This run uses the ASAP7 PDK with modified .lib files. The gates' delay, capacitance and power values were changed, so the results differ from those of the original ASAP7. The other PDK files (.lef, .gds, wire RC) are unchanged.

<file path="config.mk">
export PLATFORM = asap7
export DESIGN_NAME = vga_rx_monitor
export DESIGN_NICKNAME = d
export VERILOG_FILES = /design/src/rtl/vga_rx_monitor.sv
export SDC_FILE = /design/constraint.sdc
export NUM_CORES = 1
export LEC_CHECK = 0
export ABC_AREA = 1
export BUFFER_PORTS_ARGS = -buffer_cell BUFx2_ASAP7_75t_R
export CELL_PAD_IN_SITES_DETAIL_PLACEMENT = 1
export CELL_PAD_IN_SITES_GLOBAL_PLACEMENT = 1
export CORE_MARGIN = 1
export CORE_UTILIZATION = 35
export CORNER = TC
export CTS_BUF_LIST = BUFx8_ASAP7_75t_R
export CTS_CLUSTER_DIAMETER = 25
export DETAILED_ROUTE_END_ITERATION = 10
export GPL_ROUTABILITY_DRIVEN = 0
export PLACE_DENSITY = 0.81
export SLEW_MARGIN = 20
export SYNTH_ARGS = -nofsm -noshare
export SYNTH_HDL_FRONTEND = slang
export SYNTH_SLANG_ARGS = --single-unit
export TC_NLDM_LIB_FILES = /design/modified/asap7sc7p5t_AO_RVT_TT_nldm_211120.lib /design/modified/asap7sc7p5t_INVBUF_RVT_TT_nldm_220122.lib /design/modified/asap7sc7p5t_OA_RVT_TT_nldm_211120.lib /design/modified/asap7sc7p5t_SIMPLE_RVT_TT_nldm_211120.lib /design/modified/asap7sc7p5t_SEQ_RVT_TT_nldm_220123.lib
</file>
<file path="constraint.sdc">
# times in ps, capacitances in fF
create_clock -name i_vga_clk -period 525 [get_ports i_vga_clk]
set_input_delay 157.5 -clock i_vga_clk [delete_from_list [all_inputs] [get_ports i_vga_clk]]
set_output_delay 157.5 -clock i_vga_clk [all_outputs]
set_load 10 [all_outputs]
</file>
<file path="src/rtl/vga_rx_monitor.sv">
// vga_rx_monitor: receiving end of the VGA stream (hsync/vsync/blank/RGB565).
// Recovers pixel coordinates from the sync edges, measures frame geometry,
// declares lock after LOCK_FRAMES consecutive good frames and counts bad
// frames seen while locked.
// Optional feature macro: FRAME_CHECKSUM_EN adds a per-frame 16-bit pixel sum
// on o_frame_sum; without it o_frame_sum is tied to zero.
module vga_rx_monitor #(
  parameter int H_ACTIVE    = 640,
  parameter int V_ACTIVE    = 480,
  parameter int LOCK_FRAMES = 3,
  parameter bit HS_POL      = 1'b0,
  parameter bit VS_POL      = 1'b0
) (
  input  logic        i_vga_clk,
  input  logic        i_sys_rst,
  input  logic        i_hsync,
  input  logic        i_vsync,
  input  logic        i_rgb_valid,
  input  logic [15:0] i_rgb,
  output logic        o_pix_valid,
  output logic [15:0] o_pix_data,
  output logic [11:0] o_pix_x,
  output logic [11:0] o_pix_y,
  output logic        o_frame_start,
  output logic        o_locked,
  output logic [11:0] o_h_meas,
  output logic [11:0] o_v_meas,
  output logic [7:0]  o_err_cnt,
  output logic [15:0] o_frame_sum
);

  localparam logic [11:0] H_EXPECT = 12'(H_ACTIVE);
  localparam logic [11:0] V_EXPECT = 12'(V_ACTIVE);
  localparam logic [3:0]  LOCK_N   = 4'(LOCK_FRAMES);

  typedef enum logic [1:0] {
    ST_SEARCH,
    ST_MEASURE,
    ST_LOCKED
  } stateType;

  stateType    r_state;
  stateType    w_stateNext;
  logic [3:0]  r_lockCnt;
  logic [3:0]  w_lockCntNext;
  logic [3:0]  w_lockCntInc;
  logic        w_errInc;

  // Previous-cycle sync/valid levels are kept as "active" flags so a cleared
  // register always means inactive, whatever the configured polarity.
  logic        r_hsPrev;
  logic        r_vsPrev;
  logic        r_validPrev;
  logic [11:0] r_xCnt;
  logic [11:0] r_yCnt;
  logic        r_badFrame;

  logic        w_hsActive;
  logic        w_vsActive;
  logic        w_hsEdge;
  logic        w_vsEdge;
  logic        w_lineEnd;
  logic [11:0] w_xInc;
  logic [11:0] w_yInc;
  logic [11:0] w_yAtEdge;
  logic        w_lineBad;
  logic        w_syncOverlap;
  logic        w_frameBad;

  assign w_hsActive    = (i_hsync == HS_POL);
  assign w_vsActive    = (i_vsync == VS_POL);
  assign w_hsEdge      = w_hsActive & ~r_hsPrev;
  assign w_vsEdge      = w_vsActive & ~r_vsPrev;
  assign w_lineEnd     = r_validPrev & ~i_rgb_valid;
  assign w_xInc        = (r_xCnt == 12'hFFF) ? r_xCnt : r_xCnt + 12'd1;
  assign w_yInc        = (r_yCnt == 12'hFFF) ? r_yCnt : r_yCnt + 12'd1;
  // A line ending in the same cycle as the vsync edge still belongs to the
  // frame being closed, so it is folded into the evaluated line count.
  assign w_yAtEdge     = w_lineEnd ? w_yInc : r_yCnt;
  assign w_lineBad     = w_lineEnd && (r_xCnt != H_EXPECT);
  assign w_syncOverlap = i_rgb_valid && (w_hsActive || w_vsActive);
  assign w_frameBad    = r_badFrame | w_lineBad | w_syncOverlap |
                         (w_yAtEdge != V_EXPECT);
  assign w_lockCntInc  = r_lockCnt + 4'd1;

  // Lock FSM state and good-frame counter registers.
  always_ff @(posedge i_vga_clk) begin
    if (i_sys_rst) begin
      r_state   <= ST_SEARCH;
      r_lockCnt <= 4'd0;
    end else begin
      r_state   <= w_stateNext;
      r_lockCnt <= w_lockCntNext;
    end
  end

  // Next-state logic; the FSM only moves when a frame is closed by vsync.
  always_comb begin
    w_stateNext = r_state;
    if (w_vsEdge) begin
      case (r_state)
        ST_SEARCH:  w_stateNext = ST_MEASURE;
        ST_MEASURE: if (!w_frameBad && (w_lockCntInc == LOCK_N))
                      w_stateNext = ST_LOCKED;
        ST_LOCKED:  if (w_frameBad)
                      w_stateNext = ST_MEASURE;
        default:    w_stateNext = ST_SEARCH;
      endcase
    end
  end

  // FSM side effects: good-frame count update and error-count request.
  always_comb begin
    w_lockCntNext = r_lockCnt;
    w_errInc      = 1'b0;
    if (w_vsEdge) begin
      case (r_state)
        ST_SEARCH:  w_lockCntNext = 4'd0;
        ST_MEASURE: begin
          if (w_frameBad || (w_lockCntInc == LOCK_N))
            w_lockCntNext = 4'd0;
          else
            w_lockCntNext = w_lockCntInc;
        end
        ST_LOCKED: begin
          w_lockCntNext = 4'd0;
          w_errInc      = w_frameBad;
        end
        default:    w_lockCntNext = 4'd0;
      endcase
    end
  end

  // Input stage, coordinate counters, geometry measurement and status outputs.
  always_ff @(posedge i_vga_clk) begin
    if (i_sys_rst) begin
      r_hsPrev      <= 1'b0;
      r_vsPrev      <= 1'b0;
      r_validPrev   <= 1'b0;
      r_xCnt        <= 12'd0;
      r_yCnt        <= 12'd0;
      r_badFrame    <= 1'b0;
      o_pix_valid   <= 1'b0;
      o_pix_data    <= 16'd0;
      o_pix_x       <= 12'd0;
      o_pix_y       <= 12'd0;
      o_frame_start <= 1'b0;
      o_locked      <= 1'b0;
      o_h_meas      <= 12'd0;
      o_v_meas      <= 12'd0;
      o_err_cnt     <= 8'd0;
    end else begin
      r_hsPrev      <= w_hsActive;
      r_vsPrev      <= w_vsActive;
      r_validPrev   <= i_rgb_valid;
      o_pix_valid   <= i_rgb_valid;
      o_pix_data    <= i_rgb;
      o_frame_start <= w_vsEdge;
      o_locked      <= (w_stateNext == ST_LOCKED);

      if (i_rgb_valid) begin
        o_pix_x <= r_xCnt;
        o_pix_y <= r_yCnt;
      end

      if (w_hsEdge)
        r_xCnt <= 12'd0;
      else if (i_rgb_valid)
        r_xCnt <= w_xInc;

      if (w_lineEnd)
        o_h_meas <= r_xCnt;

      if (w_vsEdge) begin
        o_v_meas   <= w_yAtEdge;
        r_yCnt     <= 12'd0;
        r_badFrame <= 1'b0;
      end else begin
        if (w_lineEnd)
          r_yCnt <= w_yInc;
        if (w_lineBad || w_syncOverlap)
          r_badFrame <= 1'b1;
      end

      if (w_errInc && (o_err_cnt != 8'hFF))
        o_err_cnt <= o_err_cnt + 8'd1;
    end
  end

`ifdef FRAME_CHECKSUM_EN
  logic [15:0] r_sumAcc;
  logic [15:0] w_sumNow;

  assign w_sumNow = r_sumAcc + (i_rgb_valid ? i_rgb : 16'h0000);

  // Running modulo-2^16 pixel sum, published and restarted at each frame edge.
  always_ff @(posedge i_vga_clk) begin
    if (i_sys_rst) begin
      r_sumAcc    <= 16'h0000;
      o_frame_sum <= 16'h0000;
    end else if (w_vsEdge) begin
      o_frame_sum <= w_sumNow;
      r_sumAcc    <= 16'h0000;
    end else begin
      r_sumAcc    <= w_sumNow;
    end
  end
`else
  assign o_frame_sum = 16'h0000;
`endif

endmodule
</file>
<file path="asap7_excerpts/config.mk">
# Excerpt of asap7/config.mk
# The design's config.mk overrides what is set with ?=.
export DONT_USE_CELLS          = *x1p*_ASAP7* *xp*_ASAP7*
export DONT_USE_CELLS          += SDF* ICG*
export MIN_ROUTING_LAYER       ?= M2
export MIN_CLK_ROUTING_LAYER   ?= M4
export MAX_ROUTING_LAYER       ?= M7
</file>
<file path="asap7_excerpts/tech.lef">
# Excerpt of asap7/lef/asap7_tech_1x_201209.lef
LAYER M1
  TYPE ROUTING ;
  DIRECTION VERTICAL ;
  PITCH 0.036 ;
  WIDTH 0.018 ;
END M1
LAYER M2
  TYPE ROUTING ;
  DIRECTION HORIZONTAL ;
  WIDTH 0.018 ;
  PITCH 0.045 0.036 ;
END M2
LAYER M3
  TYPE ROUTING ;
  DIRECTION VERTICAL ;
  PITCH 0.036 ;
  WIDTH 0.018 ;
END M3
LAYER M4
  TYPE ROUTING ;
  DIRECTION HORIZONTAL ;
  PITCH 0.048 ;
  WIDTH 0.024 ;
END M4
LAYER M5
  TYPE ROUTING ;
  DIRECTION VERTICAL ;
  PITCH 0.048 ;
  WIDTH 0.024 ;
END M5
LAYER M6
  TYPE ROUTING ;
  DIRECTION HORIZONTAL ;
  PITCH 0.064 ;
  WIDTH 0.032 ;
END M6
LAYER M7
  TYPE ROUTING ;
  DIRECTION VERTICAL ;
  PITCH 0.064 ;
  WIDTH 0.032 ;
  TYPE ROUTING ;
  DIRECTION VERTICAL ;
END M7
# Excerpt of asap7/lef/asap7sc7p5t_28_R_1x_220121a.lef
SITE asap7sc7p5t
  CLASS CORE ;
  SIZE 0.054 BY 0.270 ;
END asap7sc7p5t
</file>
<file path="asap7_excerpts/setRC.tcl">
# Excerpt of asap7/setRC.tcl
# kohm/um and fF/um, for estimates until the routed wires are extracted.
set_layer_rc -layer M2 -resistance 4.62311E-02 -capacitance 1.84542E-01
set_layer_rc -layer M3 -resistance 3.63251E-02 -capacitance 1.53955E-01
set_layer_rc -layer M4 -resistance 2.03083E-02 -capacitance 1.89434E-01
set_layer_rc -layer M5 -resistance 1.93005E-02 -capacitance 1.71593E-01
set_layer_rc -layer M6 -resistance 1.18619E-02 -capacitance 1.76146E-01
set_layer_rc -layer M7 -resistance 1.25311E-02 -capacitance 1.47030E-01
set_wire_rc -signal -resistance 3.23151E-02 -capacitance 1.73323E-01
set_wire_rc -clock -resistance 5.13971E-02 -capacitance 1.44549E-01
</file>
<file path="asap7_excerpts/modified/cells.lib">
/* modified .lib: these are not the original PDK's values */
/* Excerpt of the modified library that the flow read. It holds, for a selection of cell families,
   the type with the most instances after synthesis (run 1). Some cells of the worst setup path
   after synthesis (run 1) are included. Some of that path's arcs have their delay table, with only
   the index points near the path's slews and loads. Where several tables fit an arc's edges, the
   slowest sets its delay; tables that set no delay on this path are left out. The other tables are
   samples, cut to their first index points. All files have the units and conditions of the first.
   Other cells, attributes and tables are omitted. */
/* /design/modified/asap7sc7p5t_AO_RVT_TT_nldm_211120.lib (modified) */
library (asap7sc7p5t_AO_RVT_TT_nldm_211120) {
  delay_model : table_lookup;
  capacitive_load_unit (1,ff);
  leakage_power_unit : "1pW";
  time_unit : "1ps";
  voltage_unit : "1V";
  nom_voltage : 0.7;
  lu_table_template (delay_template_7x7_x1) {
    variable_1 : input_net_transition;
    variable_2 : total_output_net_capacitance;
  }
  cell (AOI21x1_ASAP7_75t_R) {
    area : 0.11664;
    leakage_power () {
      value : 138.385;
    }
    pin (Y) {
      direction : output;
      function : "(!A1 * !B) + (!A2 * !B)";
      max_capacitance : 23.04;
      timing () {
        related_pin : "B";
        timing_sense : negative_unate;
        timing_type : combinational;
        when : "(A1 * !A2)";
        cell_rise (delay_template_7x7_x1) {
          index_1 ("5, 10, 20");
          index_2 ("1.44, 2.88");
          values ( \
            "18.3059, 26.1919", \
            "20.4333, 28.3724", \
            "24.9131, 32.7612" \
          );
        }
      }
    }
    pin (A1) {
      direction : input;
      capacitance : 0.83439;
      rise_capacitance : 0.824122;
      fall_capacitance : 0.83439;
    }
    pin (A2) {
      direction : input;
      capacitance : 0.722467;
      rise_capacitance : 0.722467;
      fall_capacitance : 0.721849;
    }
    pin (B) {
      direction : input;
      capacitance : 0.850778;
      rise_capacitance : 0.850778;
      fall_capacitance : 0.8493;
    }
  }
}
/* /design/modified/asap7sc7p5t_INVBUF_RVT_TT_nldm_220122.lib (modified) */
library (asap7sc7p5t_INVBUF_RVT_TT_nldm_211120) {
  lu_table_template (delay_template_7x7_x1) {
    variable_1 : input_net_transition;
    variable_2 : total_output_net_capacitance;
  }
  power_lut_template (power_template_7x7_x1) {
    variable_1 : input_transition_time;
    variable_2 : total_output_net_capacitance;
  }
  cell (BUFx12f_ASAP7_75t_R) {
    area : 0.26244;
    pin (Y) {
      direction : output;
      function : "A";
      max_capacitance : 368.64;
      timing () {
        related_pin : "A";
        timing_sense : positive_unate;
        timing_type : combinational;
        cell_fall (delay_template_7x7_x1) {
          index_1 ("5, 10, 20, 40");
          index_2 ("5.76, 11.52");
          values ( \
            "25.1923, 28.8511", \
            "28.0882, 31.7569", \
            "33.5149, 37.1701", \
            "42.7626, 46.5386" \
          );
        }
      }
    }
    pin (A) {
      direction : input;
      capacitance : 1.75716;
      rise_capacitance : 1.75716;
      fall_capacitance : 1.75606;
    }
  }
  cell (BUFx2_ASAP7_75t_R) {
    area : 0.0729;
    leakage_power () {
      value : 133.697;
    }
    pin (Y) {
      direction : output;
      function : "A";
      max_capacitance : 92.16;
    }
    pin (A) {
      direction : input;
      capacitance : 0.400709;
      rise_capacitance : 0.400709;
      fall_capacitance : 0.400672;
    }
  }
  cell (INVx1_ASAP7_75t_R) {
    area : 0.04374;
    leakage_power () {
      value : 51.6704;
    }
    pin (Y) {
      direction : output;
      function : "!A";
      max_capacitance : 46.08;
      internal_power () {
        related_pin : "A";
        rise_power (power_template_7x7_x1) {
          index_1 ("5, 10");
          index_2 ("0.72, 1.44, 2.88");
          values ( \
            "0.0851032, 0.0873299, 0.0888342", \
            "0.0813659, 0.0834666, 0.0841099" \
          );
        }
      }
    }
    pin (A) {
      direction : input;
      capacitance : 0.458747;
      rise_capacitance : 0.458747;
      fall_capacitance : 0.458539;
    }
  }
  cell (INVx3_ASAP7_75t_R) {
    area : 0.0729;
    pin (Y) {
      direction : output;
      function : "!A";
      max_capacitance : 92.16;
      timing () {
        related_pin : "A";
        timing_sense : negative_unate;
        timing_type : combinational;
        cell_rise (delay_template_7x7_x1) {
          index_1 ("10, 20, 40, 80");
          index_2 ("5.76, 11.52, 23.04");
          values ( \
            "14.3956, 22.6436, 39.1381", \
            "18.4582, 26.66, 43.129", \
            "25.0608, 34.8853, 51.4418", \
            "34.0307, 47.6783, 67.6726" \
          );
        }
      }
    }
    pin (A) {
      direction : input;
      capacitance : 1.30748;
      rise_capacitance : 1.30665;
      fall_capacitance : 1.30748;
    }
  }
}
/* /design/modified/asap7sc7p5t_OA_RVT_TT_nldm_211120.lib (modified) */
library (asap7sc7p5t_OA_RVT_TT_nldm_211120) {
  lu_table_template (delay_template_7x7_x1) {
    variable_1 : input_net_transition;
    variable_2 : total_output_net_capacitance;
  }
  power_lut_template (power_template_7x7_x1) {
    variable_1 : input_transition_time;
    variable_2 : total_output_net_capacitance;
  }
  cell (OAI21x1_ASAP7_75t_R) {
    area : 0.11664;
    leakage_power () {
      value : 138.684;
    }
    pin (Y) {
      direction : output;
      function : "(!A1 * !A2) + (!B)";
      max_capacitance : 46.08;
      timing () {
        related_pin : "A2";
        timing_sense : negative_unate;
        timing_type : combinational;
        cell_rise (delay_template_7x7_x1) {
          index_1 ("10, 20");
          index_2 ("0.72, 1.44, 2.88");
          values ( \
            "13.0938, 16.2791, 22.6052", \
            "15.8573, 19.2737, 25.5988" \
          );
        }
      }
      internal_power () {
        related_pin : "B";
        when : "(!A1 * A2)";
        rise_power (power_template_7x7_x1) {
          index_1 ("5, 10");
          index_2 ("0.72, 1.44");
          values ( \
            "0.336616, 0.340231", \
            "0.326811, 0.333359" \
          );
        }
      }
    }
    pin (A1) {
      direction : input;
      capacitance : 0.856548;
      rise_capacitance : 0.856548;
      fall_capacitance : 0.844729;
    }
    pin (A2) {
      direction : input;
      capacitance : 0.733423;
      rise_capacitance : 0.733423;
      fall_capacitance : 0.733365;
    }
    pin (B) {
      direction : input;
      capacitance : 0.963031;
      rise_capacitance : 0.961384;
      fall_capacitance : 0.963031;
    }
  }
}
/* /design/modified/asap7sc7p5t_SIMPLE_RVT_TT_nldm_211120.lib (modified) */
library (asap7sc7p5t_SIMPLE_RVT_TT_nldm_211120) {
  lu_table_template (delay_template_7x7_x1) {
    variable_1 : input_net_transition;
    variable_2 : total_output_net_capacitance;
  }
  cell (AND2x2_ASAP7_75t_R) {
    area : 0.08748;
    leakage_power () {
      value : 115.335;
    }
    pin (Y) {
      direction : output;
      function : "(A * B)";
      max_capacitance : 92.16;
      timing () {
        related_pin : "A";
        timing_sense : positive_unate;
        timing_type : combinational;
        cell_rise (delay_template_7x7_x1) {
          index_1 ("5, 10, 20");
          index_2 ("1.44, 2.88, 5.76");
          values ( \
            "22.3686, 26.4934, 33.6598", \
            "23.763, 27.8753, 35.0692", \
            "26.4204, 30.5257, 37.7013" \
          );
        }
      }
    }
    pin (A) {
      direction : input;
      capacitance : 0.328662;
      rise_capacitance : 0.328662;
      fall_capacitance : 0.31967;
    }
    pin (B) {
      direction : input;
      capacitance : 0.357899;
      rise_capacitance : 0.357697;
      fall_capacitance : 0.357899;
    }
  }
  cell (NAND2x1_ASAP7_75t_R) {
    area : 0.08748;
    leakage_power () {
      value : 60.2154;
    }
    pin (Y) {
      direction : output;
      function : "(!A) + (!B)";
      max_capacitance : 46.08;
    }
    pin (A) {
      direction : input;
      capacitance : 0.742637;
      rise_capacitance : 0.742637;
      fall_capacitance : 0.715478;
    }
    pin (B) {
      direction : input;
      capacitance : 0.742748;
      rise_capacitance : 0.741632;
      fall_capacitance : 0.742748;
    }
  }
  cell (NAND2x2_ASAP7_75t_R) {
    area : 0.1458;
    pin (Y) {
      direction : output;
      function : "(!A) + (!B)";
      max_capacitance : 92.16;
      timing () {
        related_pin : "B";
        timing_sense : negative_unate;
        timing_type : combinational;
        cell_rise (delay_template_7x7_x1) {
          index_1 ("10, 20, 40");
          index_2 ("2.88, 5.76");
          values ( \
            "17.4829, 25.1813", \
            "22.1643, 29.8698", \
            "29.6668, 39.4076" \
          );
        }
      }
    }
    pin (A) {
      direction : input;
      capacitance : 1.44154;
      rise_capacitance : 1.44154;
      fall_capacitance : 1.38565;
    }
    pin (B) {
      direction : input;
      capacitance : 1.52964;
      rise_capacitance : 1.5286;
      fall_capacitance : 1.52964;
    }
  }
  cell (NOR2x1_ASAP7_75t_R) {
    area : 0.08748;
    leakage_power () {
      value : 64.009;
    }
    pin (Y) {
      direction : output;
      function : "(!A * !B)";
      max_capacitance : 46.08;
    }
    pin (A) {
      direction : input;
      capacitance : 0.791074;
      rise_capacitance : 0.761357;
      fall_capacitance : 0.791074;
    }
    pin (B) {
      direction : input;
      capacitance : 0.803572;
      rise_capacitance : 0.803572;
      fall_capacitance : 0.801621;
    }
  }
  cell (NOR2x2_ASAP7_75t_R) {
    area : 0.1458;
    pin (Y) {
      direction : output;
      function : "(!A * !B)";
      max_capacitance : 92.16;
      timing () {
        related_pin : "B";
        timing_sense : negative_unate;
        timing_type : combinational;
        cell_fall (delay_template_7x7_x1) {
          index_1 ("5, 10, 20, 40");
          index_2 ("1.44, 2.88, 5.76");
          values ( \
            "9.09422, 12.02, 17.792", \
            "11.0089, 13.9555, 19.8005", \
            "14.1646, 17.934, 24.0199", \
            "18.5017, 23.6898, 31.6114" \
          );
        }
      }
    }
    pin (A) {
      direction : input;
      capacitance : 1.52532;
      rise_capacitance : 1.47149;
      fall_capacitance : 1.52532;
    }
    pin (B) {
      direction : input;
      capacitance : 1.62016;
      rise_capacitance : 1.62016;
      fall_capacitance : 1.61438;
    }
  }
  cell (OR2x2_ASAP7_75t_R) {
    area : 0.08748;
    pin (Y) {
      direction : output;
      function : "(A) + (B)";
      max_capacitance : 92.16;
      timing () {
        related_pin : "B";
        timing_sense : positive_unate;
        timing_type : combinational;
        cell_fall (delay_template_7x7_x1) {
          index_1 ("20, 40, 80");
          index_2 ("1.44, 2.88");
          values ( \
            "29.7807, 33.5132", \
            "36.26, 40.0487", \
            "45.404, 49.3617" \
          );
        }
      }
    }
    pin (A) {
      direction : input;
      capacitance : 0.435777;
      rise_capacitance : 0.426094;
      fall_capacitance : 0.435777;
    }
    pin (B) {
      direction : input;
      capacitance : 0.447857;
      rise_capacitance : 0.447857;
      fall_capacitance : 0.446821;
    }
  }
  cell (OR3x1_ASAP7_75t_R) {
    area : 0.08748;
    leakage_power () {
      value : 86.9321;
    }
    pin (Y) {
      direction : output;
      function : "(A) + (B) + (C)";
      max_capacitance : 46.08;
    }
    pin (A) {
      direction : input;
      capacitance : 0.508698;
      rise_capacitance : 0.508698;
      fall_capacitance : 0.506894;
    }
    pin (B) {
      direction : input;
      capacitance : 0.475633;
      rise_capacitance : 0.465899;
      fall_capacitance : 0.475633;
    }
    pin (C) {
      direction : input;
      capacitance : 0.475879;
      rise_capacitance : 0.465237;
      fall_capacitance : 0.475879;
    }
  }
  cell (TIELOx1_ASAP7_75t_R) {
    area : 0.04374;
    leakage_power () {
      value : 1.34103;
    }
    pin (L) {
      direction : output;
      function : "0";
    }
  }
  cell (XOR2x2_ASAP7_75t_R) {
    area : 0.16038;
    leakage_power () {
      value : 260.832;
    }
    pin (Y) {
      direction : output;
      function : "(A * !B) + (!A * B)";
      max_capacitance : 92.16;
      timing () {
        related_pin : "A";
        timing_sense : positive_unate;
        timing_type : combinational;
        when : "!B";
        cell_rise (delay_template_7x7_x1) {
          index_1 ("5, 10, 20");
          index_2 ("1.44, 2.88, 5.76");
          values ( \
            "40.9872, 47.9385, 59.8518", \
            "43.1336, 50.0801, 61.9933", \
            "47.1135, 54.0276, 65.8992" \
          );
        }
      }
    }
    pin (A) {
      direction : input;
      capacitance : 0.653794;
      rise_capacitance : 0.595794;
      fall_capacitance : 0.653794;
    }
    pin (B) {
      direction : input;
      capacitance : 0.690142;
      rise_capacitance : 0.690142;
      fall_capacitance : 0.684679;
    }
  }
}
/* /design/modified/asap7sc7p5t_SEQ_RVT_TT_nldm_220123.lib (modified) */
library (asap7sc7p5t_SEQ_RVT_TT_nldm_220123) {
  lu_table_template (delay_template_7x7) {
    variable_1 : input_net_transition;
    variable_2 : total_output_net_capacitance;
  }
  power_lut_template (passive_power_template_7x1) {
    variable_1 : input_transition_time;
  }
  cell (DFFHQNx1_ASAP7_75t_R) {
    area : 0.2916;
    leakage_power () {
      value : 238.926;
    }
    pin (QN) {
      direction : output;
      function : "IQN";
      max_capacitance : 46.08;
      timing () {
        related_pin : "CLK";
        timing_sense : non_unate;
        timing_type : rising_edge;
        cell_rise (delay_template_7x7) {
          index_1 ("5, 10, 20");
          index_2 ("0.72, 1.44");
          values ( \
            "57.6693, 63.663", \
            "59.7919, 65.7923", \
            "63.7996, 69.8018" \
          );
        }
      }
    }
    pin (CLK) {
      direction : input;
      capacitance : 0.389284;
      rise_capacitance : 0.389063;
      fall_capacitance : 0.389284;
      internal_power () {
        when : "(!D * !QN)";
        fall_power (passive_power_template_7x1) {
          index_1 ("5, 10");
          values ( \
            "0.436116, 0.433508" \
          );
        }
      }
    }
    pin (D) {
      direction : input;
      capacitance : 0.458234;
      rise_capacitance : 0.458234;
      fall_capacitance : 0.455679;
    }
    ff (IQN,IQNN) {
      clocked_on : "CLK";
      next_state : "!D";
    }
  }
}
</file>
The following results are with the modified .lib, not the original.
Yosys cells after proc, flatten, opt, wreduce, memory -nomap -nowiden
Index checks and enable logic that the tools add are counted.
{"block": "classes", "bitwise_logic": 12, "n_reduce_logical": 12, "add_sub_neg": 4, "eq_ne": 9, "mux": 10}
{"operator": "adder 12 x 1 -> 12 bit, second input constant", "count": 2}
{"operator": "equality test 12 bit, second input constant", "count": 2}
{"operator": "two-way mux 12 bit", "count": 2}
{"operator": "!= test 12 x 10 -> 1 bit, second input constant", "count": 1}
{"operator": "!= test 12 x 9 -> 1 bit, second input constant", "count": 1}
{"operator": "adder 8 x 1 -> 8 bit, second input constant", "count": 1}
{"operator": "two-way mux 4 bit", "count": 2}
{"operator": "!= test 8 bit, second input constant", "count": 1}
{"operator": "two-way mux 2 bit", "count": 3}
{"operator": "NOT 1 bit", "count": 6}
{"operator": "case mux 2 bit (3 select lines)", "count": 1}
{"operator": "adder 4 x 1 -> 4 bit, second input constant", "count": 1}
{"operator": "equality test 2 bit, second input constant", "count": 2}
{"operator": "equality test 4 x 2 -> 1 bit, second input constant", "count": 1}
{"operator": "logical AND 1 bit", "count": 4}
{"operator": "OR reduction 2 bit", "count": 2}
{"operator": "bitwise AND 1 bit", "count": 3}
{"operator": "logical OR 1 bit", "count": 3}
{"operator": "bitwise OR 1 bit", "count": 3}
{"operator": "equality test 2 x 1 -> 1 bit, second input constant", "count": 1}
{"operator": "zero test 2 bit", "count": 1}
{"operator": "two-way mux 1 bit", "count": 2}
{"operator": "AND reduction 2 bit", "count": 1}
{"operator": "zero test 1 bit", "count": 1}
{"block": "word_totals", "out_inout_bits": 91, "reg_bits": 108, "word_cells": 63, "inputBits": 21}

Longest topological paths before layout
Gate-level depths: netlist (run 1).
{"block": "logic_depth", "depth_word": 12, "ltp_mapped": 18, "depth_no_buf": 14}

Worst setup path before layout (run 1)
OpenSTA, ideal clock, no wires.
{"block": "synth_timing", "path_kind": "input to register", "start": "input port i_rgb_valid", "end": "register o_err_cnt[5]", "path_buffers": 2, "required_time_ps": 500.3, "arrival_ps": 501.0, "setup_ps": 24.7, "setup_slack_ps": -0.7, "path_stages": 15, "cell_sequence": "NOR2x2 INVx3 NOR3x2 NAND2x2 INVx3 AOI21x1 NOR2x1 NAND3x1 NOR2x2 OR2x2 BUFx12f BUFx12f OAI21x1 INVx2 NOR2x2"}
{"block": "synth_via", "elab_chain_cells": 9, "word_cells_on_any_way": 12, "cone_classes": "eq/ne: 1; mux: 3; bitwise: 5; reduce/logical: 3"}
{"element": "start: declaration", "line_no": "18", "text": "input logic i_rgb_valid,"}
{"element": "parallel branches: the longest is 5 deep, another holds two-way mux 12 bit"}
{"element": "bitwise OR 1 bit *", "line_no": "82", "text": "assign w_frameBad = r_badFrame | w_lineBad | w_syncOverlap |"}
{"element": "two-way mux 1 bit *", "line_no": "117", "text": "case (r_state)"}
{"element": "two-way mux 1 bit *", "line_no": "116", "text": "if (w_vsEdge) begin"}
{"element": "logical AND 1 bit *", "line_no": "185", "text": "if (w_errInc && (o_err_cnt != 8'hFF))"}
{"element": "end signal: assignment", "line_no": "186", "text": "o_err_cnt <= o_err_cnt + 8'd1;"}
{"element": "end: declaration", "line_no": "28", "text": "output logic [7:0] o_err_cnt,"}
Every way passes the cells marked *.
A chain may end at the register's enable or synchronous reset.

Worst setup path in the final report (run 1)
{"block": "layout_timing", "start": "register r_yCnt[0]", "end": "register o_err_cnt[4]"}
{"block": "layout_via", "elab_chain_cells": 8, "word_cells_on_any_way": 9, "cone_classes": "add/sub: 1; eq/ne: 2; mux: 4; bitwise: 1; reduce/logical: 1"}
{"element": "start: declaration", "line_no": "55", "text": "logic [11:0] r_yCnt;"}
{"element": "start signal: assignment", "line_no": "180", "text": "r_yCnt <= w_yInc;"}
{"element": "adder 12 x 1 -> 12 bit / equality test 12 bit (equally long branches)", "line_no": "76", "text": "assign w_yInc = (r_yCnt == 12'hFFF) ? r_yCnt : r_yCnt + 12'd1;"}
{"element": "two-way mux 12 bit", "line_no": "76"}
{"element": "two-way mux 12 bit *"}
{"element": "!= test 12 x 9 -> 1 bit *", "line_no": "83", "text": "(w_yAtEdge != V_EXPECT);"}
{"element": "bitwise OR 1 bit *", "line_no": "82"}
{"element": "two-way mux 1 bit *", "line_no": "117"}
{"element": "two-way mux 1 bit *", "line_no": "116"}
{"element": "logical AND 1 bit *", "line_no": "185"}
Every way passes the cells marked *; elsewhere a longest branch is shown, timed or not.

The excerpt's cells in the synthesized netlist (run 1)
{"cell": "INVx1", "count": 136, "area_um2": 5.949}
{"cell": "DFFHQNx1", "count": 108, "area_um2": 31.493}
{"cell": "NOR2x1", "count": 56, "area_um2": 4.899}
{"cell": "BUFx2", "count": 47, "area_um2": 3.426}
{"cell": "OAI21x1", "count": 44, "area_um2": 5.132}
{"cell": "AOI21x1", "count": 33, "area_um2": 3.849}
{"cell": "AND2x2", "count": 32, "area_um2": 2.799}
{"cell": "NAND2x1", "count": 31, "area_um2": 2.712}
{"cell": "NOR2x2", "count": 12, "area_um2": 1.750}
{"cell": "OR3x1", "count": 7, "area_um2": 0.612}
{"cell": "NAND2x2", "count": 4, "area_um2": 0.583}
{"cell": "XOR2x2", "count": 3, "area_um2": 0.481}
{"cell": "BUFx12f", "count": 2, "area_um2": 0.525}
{"cell": "INVx3", "count": 2, "area_um2": 0.146}
{"cell": "OR2x2", "count": 1, "area_um2": 0.087}
{"cell": "TIELOx1", "count": 1, "area_um2": 0.044}
{"cell": "types not in the excerpt (16)", "count": 106, "area_um2": 11.824}
{"cell": "all cells", "count": 625, "area_um2": 76.312}

Worst setup path after synthesis (run 1), arc by arc
OpenSTA, ideal clock, no wires.
{"block": "synth_path_start", "path_kind": "input to register", "input_arrival_ps": 157.5}
{"cell": "NOR2x2", "arc": "B -> Y", "edge_in_out": "rise -> fall", "in_slew_ps": 0.0, "load_cap_fF": 4.83, "arc_delay_ps": 13.9}
{"cell": "INVx3", "arc": "A -> Y", "edge_in_out": "fall -> rise", "in_slew_ps": 32.4, "load_cap_fF": 7.64, "arc_delay_ps": 25.5}
{"cell": "NOR3x2", "arc": "B -> Y", "edge_in_out": "rise -> fall", "in_slew_ps": 31.8, "load_cap_fF": 4.14, "arc_delay_ps": 28.9}
{"cell": "NAND2x2", "arc": "B -> Y", "edge_in_out": "fall -> rise", "in_slew_ps": 32.5, "load_cap_fF": 5.15, "arc_delay_ps": 33.9}
{"cell": "INVx3", "arc": "A -> Y", "edge_in_out": "rise -> fall", "in_slew_ps": 41.3, "load_cap_fF": 1.69, "arc_delay_ps": 12.6}
{"cell": "AOI21x1", "arc": "B -> Y", "edge_in_out": "fall -> rise", "in_slew_ps": 13.8, "load_cap_fF": 2.38, "arc_delay_ps": 27.3}
{"cell": "NOR2x1", "arc": "A -> Y", "edge_in_out": "rise -> fall", "in_slew_ps": 39.5, "load_cap_fF": 0.91, "arc_delay_ps": 22.8}
{"cell": "NAND3x1", "arc": "B -> Y", "edge_in_out": "fall -> rise", "in_slew_ps": 22.5, "load_cap_fF": 1.62, "arc_delay_ps": 29.1}
{"cell": "NOR2x2", "arc": "B -> Y", "edge_in_out": "rise -> fall", "in_slew_ps": 36.9, "load_cap_fF": 2.64, "arc_delay_ps": 22.0}
{"cell": "OR2x2", "arc": "B -> Y", "edge_in_out": "fall -> fall", "in_slew_ps": 22.5, "load_cap_fF": 1.76, "arc_delay_ps": 31.4}
{"cell": "BUFx12f", "arc": "A -> Y", "edge_in_out": "fall -> fall", "in_slew_ps": 13.5, "load_cap_fF": 5.05, "arc_delay_ps": 29.5}
{"cell": "BUFx12f", "arc": "A -> Y", "edge_in_out": "fall -> fall", "in_slew_ps": 12.6, "load_cap_fF": 7.33, "arc_delay_ps": 30.5}
{"cell": "OAI21x1", "arc": "A2 -> Y", "edge_in_out": "fall -> rise", "in_slew_ps": 14.9, "load_cap_fF": 0.88, "arc_delay_ps": 15.2}
{"cell": "INVx2", "arc": "A -> Y", "edge_in_out": "rise -> fall", "in_slew_ps": 21.2, "load_cap_fF": 1.61, "arc_delay_ps": 11.0}
{"cell": "NOR2x2", "arc": "B -> Y", "edge_in_out": "fall -> rise", "in_slew_ps": 11.4, "load_cap_fF": 0.46, "arc_delay_ps": 9.8}
{"block": "synth_path_end", "arrival_ps": 501.0, "required_time_ps": 500.3, "setup_slack_ps": -0.7}

The following results are with the modified .lib, not the original.
==> out/metrics.csv, run 1 <==
stage;metric;value;unit
setup_path;crit_required;596;ps
global_routing;grt_pass1_wl;2.35;mm
final_layout;final_common_cell;INVx1;
synth;ys_seq_area_share;41.3;%
sta;drv_slew;0;
setup_path;start_kind;register;
drt;drt_first_pass_iters;2;
outcome;run_status;finished, final reports clean;
drt;dr_total_vias;4934;
sta;period_minus_slack;491;ps
synth;syn_avg_cell_area;0.122;um2
synth;ys_ff_latch;108;
job;drv_cap;0;
floorplanning;die_y;16.8;um
cts;cts_resized;0;
floorplanning;die_w;16.8;um
setup_path;arrival;563;ps
place;dp_worst_setup_slack;-20.0;ps
sta;tightest_slew;121;ps
final_layout;finalInstanceArea;87.6;um2
place;io_buffers;95;
drt;wl;1.46;mm
drt;drt-initial-drc-count;81;
final_layout;syn_to_final_growth;14.8;%
drt;avgRoutedWirePerCell;1.77;um
floorplanning;core_area;214;um2
hold_path;hold_path_depth;1;
floorplanning;rows;54;
sta;rsz0062_at_grt;false;
floorplanning;pin_count;112;
sta;max-slew-margin-rel;62.2;%
cts;clock-sinks;108;
cts;cts_buffers;9;
setup_path;r2r_cells;13;
sta;fmax;2040;MHz
synth;yosysTopAreaCellShare;41.3;%
setup_path;crit_fanout;15;
cts;cts_setup_buffers;0;
global_routing;grt_remaining_overflow;0;
sta;finalSetupViolations;0;
drt;viasPerCell;5.97;
setup_path;end_kind;register;
synth;synth.cell_area;76.3;um2
global_routing;grt_use_total;6.46;%
final_layout;mostFrequentLayoutCells;INVx1 (137), DFFHQNx1 (108), BUFx2 (95);
sta;worst_slack;33.6;ps
synth;synth_largest_area_cell;DFFHQNx1;
power_and_ir_drop;p_leak;0.0772;uW
sta;fin_tns_setup;0;ps
sta;hold_violations;0;
drt;final_antenna_net_count;0;
synth;synth_cell_types;32;
cts;clk_path_buf_depth;2;
global_routing;grt_max_degree;29;
cts;clkLatencyLatePin;86;ps
sta;fin_skew;5.31;ps
cts;cts_root_buf;BUFx8;
drt;drc;0;
final_layout;layout.nets;734;
cts;postCtsHoldBufs;0;
cts;cts.clk_slew.worst_paths;28;ps
setup_path;critPathKind;register to register;
synth;yosysWarnings;1;
cts;htree_levels;3;
floorplanning;start_util;35.6;%
cts;tritoncts;built;
final_layout;drive_above_1_share;31.3;%
synth;synthCells;625;
place;dpl_cell_area;85.4;um2
hold_path;min-delay-path-class;register to register;
place;dp_hpwl;1.16;mm
final_layout;n_antenna_cell;0;
global_routing;grt_pass1_vias;4932;
power_and_ir_drop;ir_worst_vdd;0.00108;V
sta;timing.final.crit_share;93.6;%
power_and_ir_drop;powerDensity;4380;mW/mm2
synth;yosys-top-cells-area;DFFHQNx1 (41%), INVx1 (7.8%), OAI21x1 (6.7%), NOR2x1 (6.4%), AOI21x1 (5.0%);
floorplanning;die_area;281;um2
==> critical path: stages, from the launching register on <==
cell and delay (ps):
DFFHQNx1 94, NOR2x2 40, NAND2x2 48, NOR3x2 36, NAND2x1 33, NOR2x1 18
OAI21x1 26, NOR2x2 17, NAND3x1 31, NOR2x2 24, OR2x2 52, OAI21x1 22
INVx1 17, NOR2x2 12
==> cell type report <==
class	instances	area, um2
fillers	1356	127
multi-input cells	319	33.9
flip-flops and latches	108	31.5
repair buffers	114	9.70
inverters	145	6.52
well taps	108	3.15
clock buffers	9	1.57
tie cells	16	0.700
clock inverters	7	0.583
==> final timing paths <==
check                            startpoint            to  slack [ps]
worst max-delay path              r_yCnt[0]  o_err_cnt[4]          34
worst min-delay path            o_v_meas[7]   o_v_meas[7]          63
worst max register to register    r_yCnt[0]  o_err_cnt[4]          34
worst min register to register  o_v_meas[7]   o_v_meas[7]          63
==> power by group <==
group          switching (uW)  internal [uW]  total [uW]
sequential               3.08            189         192
combinational            50.3           16.2        66.6
clock                    74.4           50.9         125
==> through the flow <==
stage	std cells	util, %	power (uW)	hold slack [ps]
2_1_floorplan	640	-	256	59.8
3_3_place_gp	810	39.9	267	61.4
3_5_place_dp	810	39.9	267	62.9
4_1_cts	826	40.9	386	63.5
5_1_grt	826	40.9	397	66.2
6_report	826	40.9	384	63.4
==> cells in the mapped netlist <==
library cell and instances:
NAND2x2 4, AND2x2 32, NOR3x2 1, AND3x1 2, OR4x1 2, INVx3 2, NOR2x1 56, NAND3x2 1
OR2x2 1, INVx2 7, XOR2x2 3, OR3x1 7, NAND3x1 3, AND4x1 2, NOR3x1 7, AO32x1 9
BUFx2 47, OA31x2 1, DFFHQNx1 108, OA211x2 1, AND2x4 1, OAI21x1 44, BUFx12f 2, NOR2x2 12
INVx1 136, NAND2x1 31, AOI21x1 33, TIELOx1 1, BUFx6f 3, OAI22x1 8, AO21x1 28, OA21x2 30
==> kinds of logic after synthesis <==
family / after synthesis / share of synthesized area, %
AND/OR/NAND/NOR: 162 / 21.4
buffers and inverters: 197 / 14.3
flip-flops: 108 / 41.3
AO/OA/AOI/OAI: 154 / 22.3
XOR/XNOR: 3 / 0.630
other: 1 / 0.0573
==> sequential cells by signal (all words and copies together) (netlist names) <==
signal,count
o_frame_start,1
r_hsPrev,1
r_yCnt,12
r_vsPrev,1
r_lockCnt,4
o_locked,1
r_xCnt,12
r_badFrame,1
r_state,2
o_v_meas,12
o_pix_x,12
o_h_meas,12
o_err_cnt,8
o_pix_data,16
r_validPrev,1
o_pix_y,12
==> per-layer routing <==
metal | wire (um) | vias up | global-route usage (%)
M1 | - | 2049 | -
M2 | 614 | 2628 | 14.1
M3 | 703 | 183 | 13.1
M4 | 77 | 74 | 1.95
M5 | 64 | 0 | 2.38
M6 | 0 | 0 | 0
M7 | 0 | - | 0
No activity file was read; power rests on OpenSTA's default activity.
==> run 2, diff against run 1 <==
--- a/config.mk
+++ b/config.mk
@@ -16,7 +16,8 @@
 export CTS_CLUSTER_DIAMETER = 25
 export DETAILED_ROUTE_END_ITERATION = 10
 export GPL_ROUTABILITY_DRIVEN = 0
-export PLACE_DENSITY = 0.81
+export PLACE_DENSITY = 0.78
+export RECOVER_POWER = 50
 export SLEW_MARGIN = 20
 export SYNTH_ARGS = -nofsm -noshare
 export SYNTH_HDL_FRONTEND = slang
==> constraint.sdc (replaced) <==
# times in ps, capacitances in fF
create_clock -name i_vga_clk -period 549 [get_ports i_vga_clk]
set_input_delay 164.7 -clock i_vga_clk [delete_from_list [all_inputs] [get_ports i_vga_clk]]
set_output_delay 164.7 -clock i_vga_clk [all_outputs]
set_load 10 [all_outputs]
The following results are with the modified .lib, not the original.
==> run 2 against run 1 <==
Total power decreased by 4.5%. Register-to-register slack improved by 14 ps. Critical path depth unchanged. Via count decreased by 0.53%. Utilization decreased by 0.57 points. Combinational power decreased by 6.0%. Final cell count decreased by 0.36%. Maximum frequency decreased by 2.0%. Sequential power decreased by 4%. First-iteration DRC count increased by 25%. Setup slack improved by 14 ps. Wire length decreased by 2.3%.
==> out/metrics.csv, run 2 (synthesis results as in run 1) <==
stage;metric;value;unit;change
floorplanning;pin_count;112;;unchanged
power_and_ir_drop;powerDensity;4240;mW/mm2;was 4380 mW/mm2
setup_path;end_kind;register;;unchanged
sta;timing.final.crit_share;91.4;%;was 93.6%
final_layout;n_antenna_cell;0;;unchanged
drt;final_antenna_net_count;0;;unchanged
drt;viasPerCell;5.96;;was 5.97
final_layout;mostFrequentLayoutCells;INVx1 (138), DFFHQNx1 (108), BUFx2 (104);;was INVx1 (137), DFFHQNx1 (108), BUFx2 (95)
job;drv_cap;0;;unchanged
cts;cts_resized;0;;unchanged
floorplanning;die_area;281;um2;unchanged
setup_path;arrival;573;ps;was 563 ps
outcome;run_status;finished, final reports clean;;unchanged
global_routing;grt_pass1_wl;2.33;mm;was 2.35 mm
drt;drc;0;;unchanged
final_layout;layout.nets;731;;was 734
setup_path;crit_required;620;ps;was 596 ps
setup_path;critPathKind;register to register;;unchanged
setup_path;crit_chain;NOR2x1, NAND2x2, NOR3x2, NAND2x1, NOR2x1, OAI21x1, NOR2x2, NAND3x1, NOR2x2, OR2x2, OAI21x1, INVx1, NOR2x2;;was NOR2x2, NAND2x2, NOR3x2, NAND2x1, NOR2x1, OAI21x1, NOR2x2, NAND3x1, NOR2x2, OR2x2, OAI21x1, INVx1, NOR2x2
power_and_ir_drop;ir_worst_vdd;0.00115;V;was 0.00108 V
drt;dr_total_vias;4908;;was 4934
cts;clk_path_buf_depth;2;;unchanged
setup_path;start_kind;register;;unchanged
setup_path;cp_num_buf_inv;1;;unchanged
cts;postCtsHoldBufs;0;;unchanged
drt;drt-initial-drc-count;101;;was 81
floorplanning;die_w;16.8;um;unchanged
sta;max-slew-margin-rel;51.4;%;was 62.2%
setup_path;cpMostUsedCell;NOR2x2;;unchanged
sta;fin_skew;5.58;ps;was 5.31 ps
global_routing;grt_remaining_overflow;0;;unchanged
setup_path;crit_family;simple AND/OR/NAND/NOR gates;;unchanged
sta;drv_slew;0;;unchanged
cts;cts_root_buf;BUFx8;;unchanged
global_routing;grt_use_total;6.38;%;was 6.46%
final_layout;top_register;o_pix_data;;unchanged
final_layout;finalInstanceArea;86.4;um2;was 87.6 um2
final_layout;drive_above_1_share;30.6;%;was 31.3%
cts;cts_setup_buffers;0;;unchanged
sta;finalSetupViolations;0;;unchanged
place;io_buffers;95;;unchanged
sta;tightest_slew;155;ps;was 121 ps
drt;wl;1.43;mm;was 1.46 mm
floorplanning;die_y;16.8;um;unchanged
power_and_ir_drop;p_leak;0.0742;uW;was 0.0772 uW
place;dpl_cell_area;85.0;um2;was 85.4 um2
cts;cts_buffers;9;;unchanged
sta;rsz0062_at_grt;false;;unchanged
global_routing;grt_max_degree;29;;unchanged
cts;cts.clk_slew.worst_paths;30;ps;was 28 ps
drt;avgRoutedWirePerCell;1.73;um;was 1.77 um
cts;htree_levels;3;;unchanged
sta;fmax;1990;MHz;was 2040 MHz
floorplanning;start_util;35.6;%;unchanged
final_layout;syn_to_final_growth;13.2;%;was 14.8%
setup_path;slowest_stage;DFFHQNx1;;unchanged
final_layout;largest_register_ffs;16;;unchanged
setup_path;crit_fanout;15;;unchanged
setup_path;critPathMaxStageDelay;90;ps;was 94 ps
floorplanning;rows;54;;unchanged
cts;tritoncts;built;;unchanged
global_routing;grt_pass1_vias;4798;;was 4932
sta;period_minus_slack;502;ps;was 491 ps
sta;hold_violations;0;;unchanged
hold_path;min-delay-path-class;register to register;;unchanged
cts;clock-sinks;108;;unchanged
floorplanning;core_area;214;um2;unchanged
final_layout;final_common_cell;INVx1;;unchanged
place;dp_hpwl;1.13;mm;was 1.16 mm
drt;drt_first_pass_iters;2;;unchanged
sta;whs;61.8;ps;was 63.4 ps
cts;clkLatencyLatePin;86;ps;about the same
[run 2: changes by cell type in the layout (fill, tap and decap cells not counted)]
cell | previous run | this run
NOR2x1 | 56 | 58
BUFx6f | 19 | 7
INVx2 | 8 | 7
BUFx2 | 95 | 104
INVx1 | 137 | 138
NOR2x2 | 12 | 10
[run 2: stage by stage]
step / TNS, ps / power (uW) / setup WS, ps / utilization (%) / cells
after detailed placement: -19.1 / 255 / -4.09 / 39.7 / 807
after CTS: 0 / 372 / 63.1 / 40.7 / 823
after global routing: 0 / 381 / 19.3 / 40.3 / 823
final: 0 / 367 / 47.5 / 40.3 / 823
after global placement: 0 / 255 / 2.52 / 39.7 / 807
after floorplan: 0 / 245 / 16.1 / - / 640
[run 2: power breakdown]
part	internal (uW)	leakage, uW	total [uW]	switching (uW)
Sequential	181	0.0250	184	2.99
Combinational	14.8	0.0464	62.6	47.7
Clock	49.0	0.00283	120	71.5
Total	244	0.0742	367	122
[run 2: path summary, 6_finish.rpt]
path	startpoint	cells past startpoint	slack (ps)	endpoint
worst max register to register	r_yCnt[0]	13	47	o_err_cnt[3]
worst min register to register	o_v_meas[1]	1	62	o_v_meas[1]
worst max-delay path	r_yCnt[0]	13	47	o_err_cnt[3]
worst min-delay path	o_v_meas[1]	1	62	o_v_meas[1]
[run 2: metal layers]
layer	wire length, um	global-route usage, %
M2	591	14.2
M3	678	12.4
M4	81	1.99
M5	75	2.65
M6	0	0
M7	0	0
[run 2: cell type report]
class | instances | area, um2
tie | 16 | 0.700
sequential | 108 | 31.5
inverter | 145 | 6.47
tap | 108 | 3.15
clock inverter | 7 | 0.612
multi-input combinational | 319 | 33.8
clock buffer | 9 | 1.57
fill | 1401 | 128
timing repair buffer | 111 | 8.60
[run 2: worst reg2reg max path: stages (launching register included)]
cell	delay, ps
DFFHQNx1	90
NOR2x1	50
NAND2x2	55
NOR3x2	38
NAND2x1	32
NOR2x1	18
OAI21x1	26
NOR2x2	17
NAND3x1	32
NOR2x2	24
OR2x2	54
OAI21x1	23
INVx1	16
NOR2x2	12
==> run 3, diff against run 2 <==
--- a/config.mk
+++ b/config.mk
@@ -5,7 +5,6 @@
 export SDC_FILE = /design/constraint.sdc
 export NUM_CORES = 1
 export LEC_CHECK = 0
-export ABC_AREA = 1
 export BUFFER_PORTS_ARGS = -buffer_cell BUFx2_ASAP7_75t_R
 export CELL_PAD_IN_SITES_DETAIL_PLACEMENT = 1
 export CELL_PAD_IN_SITES_GLOBAL_PLACEMENT = 1
@@ -16,7 +15,7 @@
 export CTS_CLUSTER_DIAMETER = 25
 export DETAILED_ROUTE_END_ITERATION = 10
 export GPL_ROUTABILITY_DRIVEN = 0
-export PLACE_DENSITY = 0.78
+export PLACE_DENSITY = 0.79
 export RECOVER_POWER = 50
 export SLEW_MARGIN = 20
 export SYNTH_ARGS = -nofsm -noshare
The following results are with the modified .lib, not the original.
==> run 3 against run 2 <==
Cell area down 8.3%. Critical endpoint is now o_err_cnt[1]. Clock skew is 0.43 ps higher. Wire length fell by 3.6%. Synthesized area fell by 6.4%. Count of clock-buffer cells in the layout stayed put. Largest cell class is now sequential cells. Non-clock buffer count shrank 1. Sequential share of layout area increased by 3.3 points. Global-route usage up 0.11 points.
==> out/metrics.csv, run 3 <==
stage;metric;value;unit;change
outcome;run_status;finished, final reports clean;;unchanged
sta;finalSetupViolations;0;;unchanged
power_and_ir_drop;comb_power_share;16.0;%;was 17.1%
drt;viasPerCell;6.18;;was 5.96
cts;clkLatencyLatePin;88;ps;was 86 ps
final_layout;fin_cells;726;;was 823
hold_path;hp-start;o_v_meas[10];;was o_v_meas[1]
setup_path;end_kind;register;;unchanged
final_layout;layout.nets;638;;was 731
final_layout;multiInputGateArea;27.8;um2;was 33.8 um2
synth;synth_comb_area_leader;simple AND/OR/NAND/NOR gates;;was compound AO/OA/AOI/OAI gates
cts;clk_path_buf_depth;2;;unchanged
sta;drv_slew;0;;unchanged
synth;synth-compound-area-share;16.9;%;was 22.3%
setup_path;critPathKind;register to register;;unchanged
final_layout;largest_register_ffs;16;;unchanged
power_and_ir_drop;p_int;246;uW;was 244 uW
setup_path;reg2reg_slack;49;ps;was 47 ps
job;drv_cap;0;;unchanged
sta;fin_skew;6.01;ps;was 5.58 ps
drt;dr_total_vias;4487;;was 4908
final_layout;syn_to_final_growth;10.8;%;was 13.2%
setup_path;start_kind;register;;unchanged
power_and_ir_drop;p_seq_share;49.7;%;was 50.1%
cts;postCtsHoldBufs;0;;unchanged
synth;yosys-top-cells-area;DFFHQNx1 (44%), BUFx2 (8.6%), OA211x2 (7.0%), INVx1 (6.4%), NAND2x1 (5.3%);;was DFFHQNx1 (41%), INVx1 (7.8%), OAI21x1 (6.7%), NOR2x1 (6.4%), AOI21x1 (5.0%)
final_layout;fillers;1224;;was 1401
drt;final_antenna_net_count;0;;unchanged
setup_path;crit_required;632;ps;was 620 ps
sta;max-slew-margin-rel;46.2;%;was 51.4%
final_layout;mostFrequentLayoutCells;DFFHQNx1 (108), INVx1 (104), BUFx2 (102);;was INVx1 (138), DFFHQNx1 (108), BUFx2 (104)
cts;cts.clk_slew.worst_paths;29;ps;was 30 ps
cts;cts_buffers;9;;unchanged
floorplanning;die_y;16.3;um;was 16.8 um
synth;synth.cell_area;71.5;um2;was 76.3 um2
synth;synth_xor_area_share;1.57;%;was 0.630%
hold_path;holdPathEnd;o_v_meas[10];;was o_v_meas[1]
hold_path;hold_path_depth;1;;unchanged
setup_path;r2r_cells;9;;was 13
power_and_ir_drop;switching_share;33.1;%;was 33.3%
synth;synthSimpleGateAreaFrac;20.5;%;was 21.4%
sta;period_minus_slack;500;ps;was 502 ps
synth;yosysWarnings;1;;unchanged
synth;syn_avg_cell_area;0.124;um2;was 0.122 um2
cts;tritoncts;built;;unchanged
sta;tightest_slew;172;ps;was 155 ps
sta;fmax;2000;MHz;was 1990 MHz
setup_path;rr_endpoint;o_err_cnt[1];;was o_err_cnt[3]
cts;htree_levels;3;;unchanged
synth;synthArstFlopShare;0;%;unchanged
global_routing;grt_max_degree;47;;was 29
global_routing;grt_use_total;6.49;%;was 6.38%
power_and_ir_drop;p_sw;122;uW;about the same
final_layout;area.sequential;31.5;um2;unchanged
cts;cts_setup_buffers;0;;unchanged
cts;cts_root_buf;BUFx8;;unchanged
final_layout;final_common_cell;DFFHQNx1;;was INVx1
synth;synth_fa_ha_area_share;0;%;unchanged
synth;ys_ff_latch;108;;unchanged
floorplanning;die_w;16.3;um;was 16.8 um
drt;drt_first_pass_iters;3;;was 2
setup_path;crit_fanout;9;;was 15
floorplanning;die_area;265;um2;was 281 um2
power_and_ir_drop;powerDensity;4650;mW/mm2;was 4240 mW/mm2
setup_path;reg2reg_from;r_yCnt[8];;was r_yCnt[0]
floorplanning;pin_count;112;;unchanged
drt;wl_m4;144;um;was 81 um
hold_path;min-delay-path-class;register to register;;unchanged
power_and_ir_drop;ir_worst_vdd;0.00177;V;was 0.00115 V
final_layout;finish.utilization;39.6;%;was 40.3%
synth;synth_most_common_cell;DFFHQNx1;;was INVx1
floorplanning;start_util;35.7;%;was 35.6%
synth;ys.flop_type;DFFHQNx1;;unchanged
sta;whs;59.6;ps;was 61.8 ps
synth;ys_seq_area_share;44.1;%;was 41.3%
synth;synth_cell_types;35;;was 32
place;dpl_cell_area;76.7;um2;was 85.0 um2
place;dp_hpwl;1.08;mm;was 1.13 mm
global_routing;grt_pass1_wl;2.23;mm;was 2.33 mm
global_routing;grt_pass1_vias;4548;;was 4798
power_and_ir_drop;p_leak;0.0695;uW;was 0.0742 uW
drt;drc;0;;unchanged
drt;drt-initial-drc-count;91;;was 101
global_routing;grt_remaining_overflow;0;;unchanged
place;io_buffers;95;;unchanged
drt;wl;1.38;mm;was 1.43 mm
drt;avgRoutedWirePerCell;1.90;um;was 1.73 um
synth;synth_commonest_cells;DFFHQNx1 (108), INVx1 (104), BUFx2 (84), NAND2x1 (43), OA211x2 (43);;was INVx1 (136), DFFHQNx1 (108), NOR2x1 (56), BUFx2 (47), OAI21x1 (44)
drt;wl_m2;541;um;was 591 um
drt;wl_m3;644;um;was 678 um
floorplanning;rows;52;;was 54
setup_path;arrival;582;ps;was 573 ps
power_and_ir_drop;finalPower;368;uW;was 367 uW
final_layout;drive_above_1_share;37.3;%;was 30.6%
final_layout;n_antenna_cell;0;;unchanged
cts;clock-sinks;108;;unchanged
sta;rsz0062_at_grt;false;;unchanged
sta;timing.final.crit_share;91.0;%;was 91.4%
synth;synthCells;578;;was 625
power_and_ir_drop;pwr-share-clk;34.3;%;was 32.9%
cts;cts_resized;0;;unchanged
final_layout;finalInstanceArea;79.2;um2;was 86.4 um2
synth;yosysTopAreaCellShare;44.1;%;was 41.3%
synth;synth_largest_area_cell;DFFHQNx1;;unchanged
floorplanning;core_area;200;um2;was 214 um2
final_layout;top_register;o_pix_data;;unchanged
sta;hold_violations;0;;unchanged
place;numPlacedInstances;710;;was 807
## run 3: cell count changes in the layout (fill, tap and decap cells not counted), moves of 12 or more
cell     before  now
OA211x2       1   43
NAND2x1      31   43
INVx1       138  104
NOR2x1       58   22
OA21x2       30   10
OAI21x1      44   10
AOI21x1      33    2
## run 3: metal layers
layer	track usage [%]	share of wire, %	vias to the layer above
M1	-	-	1848
M2	13.5	39	2380
M3	12.7	47	208
M4	3.74	10	51
M5	1.87	3.3	0
M6	0	0	0
M7	0	0	-
## run 3: how the worst max path moves through the flow
stage	start	endpoint	slack [ps]	cells past startpoint
2_1_floorplan	i_rgb_valid	o_err_cnt[5]	1	11
3_3_place_gp	i_rgb_valid	o_err_cnt[1]	-18	10
3_5_place_dp	i_rgb_valid	o_err_cnt[2]	-25	10
4_1_cts	r_yCnt[8]	o_err_cnt[1]	49	9
5_1_grt	r_yCnt[8]	o_err_cnt[2]	36	9
6_report	r_yCnt[8]	o_err_cnt[1]	49	9
## run 3: through the flow
stage | setup WS, ps | setup TNS (ps)
6_report | 49.2 | 0
3_3_place_gp | -17.5 | -96.4
4_1_cts | 49.4 | 0
5_1_grt | 35.9 | 0
3_5_place_dp | -25.0 | -145
2_1_floorplan | 1.22 | 0
## run 3: cell type report
cell class / instances / share of cell area (%)
repair buffers: 110 / 10.9
multi-input cells: 268 / 35.1
inverters: 104 / 5.74
tie cells: 16 / 0.884
well taps: 104 / 3.83
flip-flops and latches: 108 / 39.8
clock inverters: 7 / 1.82
clock buffers: 9 / 1.99
## run 3: cells by family after synthesis
| logic type | count (synthesis) |
|---|---|
| flip-flops | 108 |
| other | 1 |
| buffers and inverters | 201 |
| AO/OA/AOI/OAI | 104 |
| AND/OR/NAND/NOR | 157 |
| XOR/XNOR | 7 |
## run 3: power by group through the flow
stage / combinational, uW / sequential [uW] / clock (uW)
after detailed placement: 59.4 / 191 / 0
after global placement: 58.9 / 190 / 0
after global routing: 61.4 / 183 / 136
final: 58.7 / 183 / 126
after CTS: 59.6 / 183 / 130
after floorplan: 53.6 / 190 / 0
## run 3: critical path: stages (launching register included)
cell and delay (ps):
DFFHQNx1 91, OR4x1 70, OR5x1 63, AND3x2 28
XOR2x2 62, AND5x2 50, AO21x2 38, BUFx6f 36
OAI21x1 11, OA211x2 44
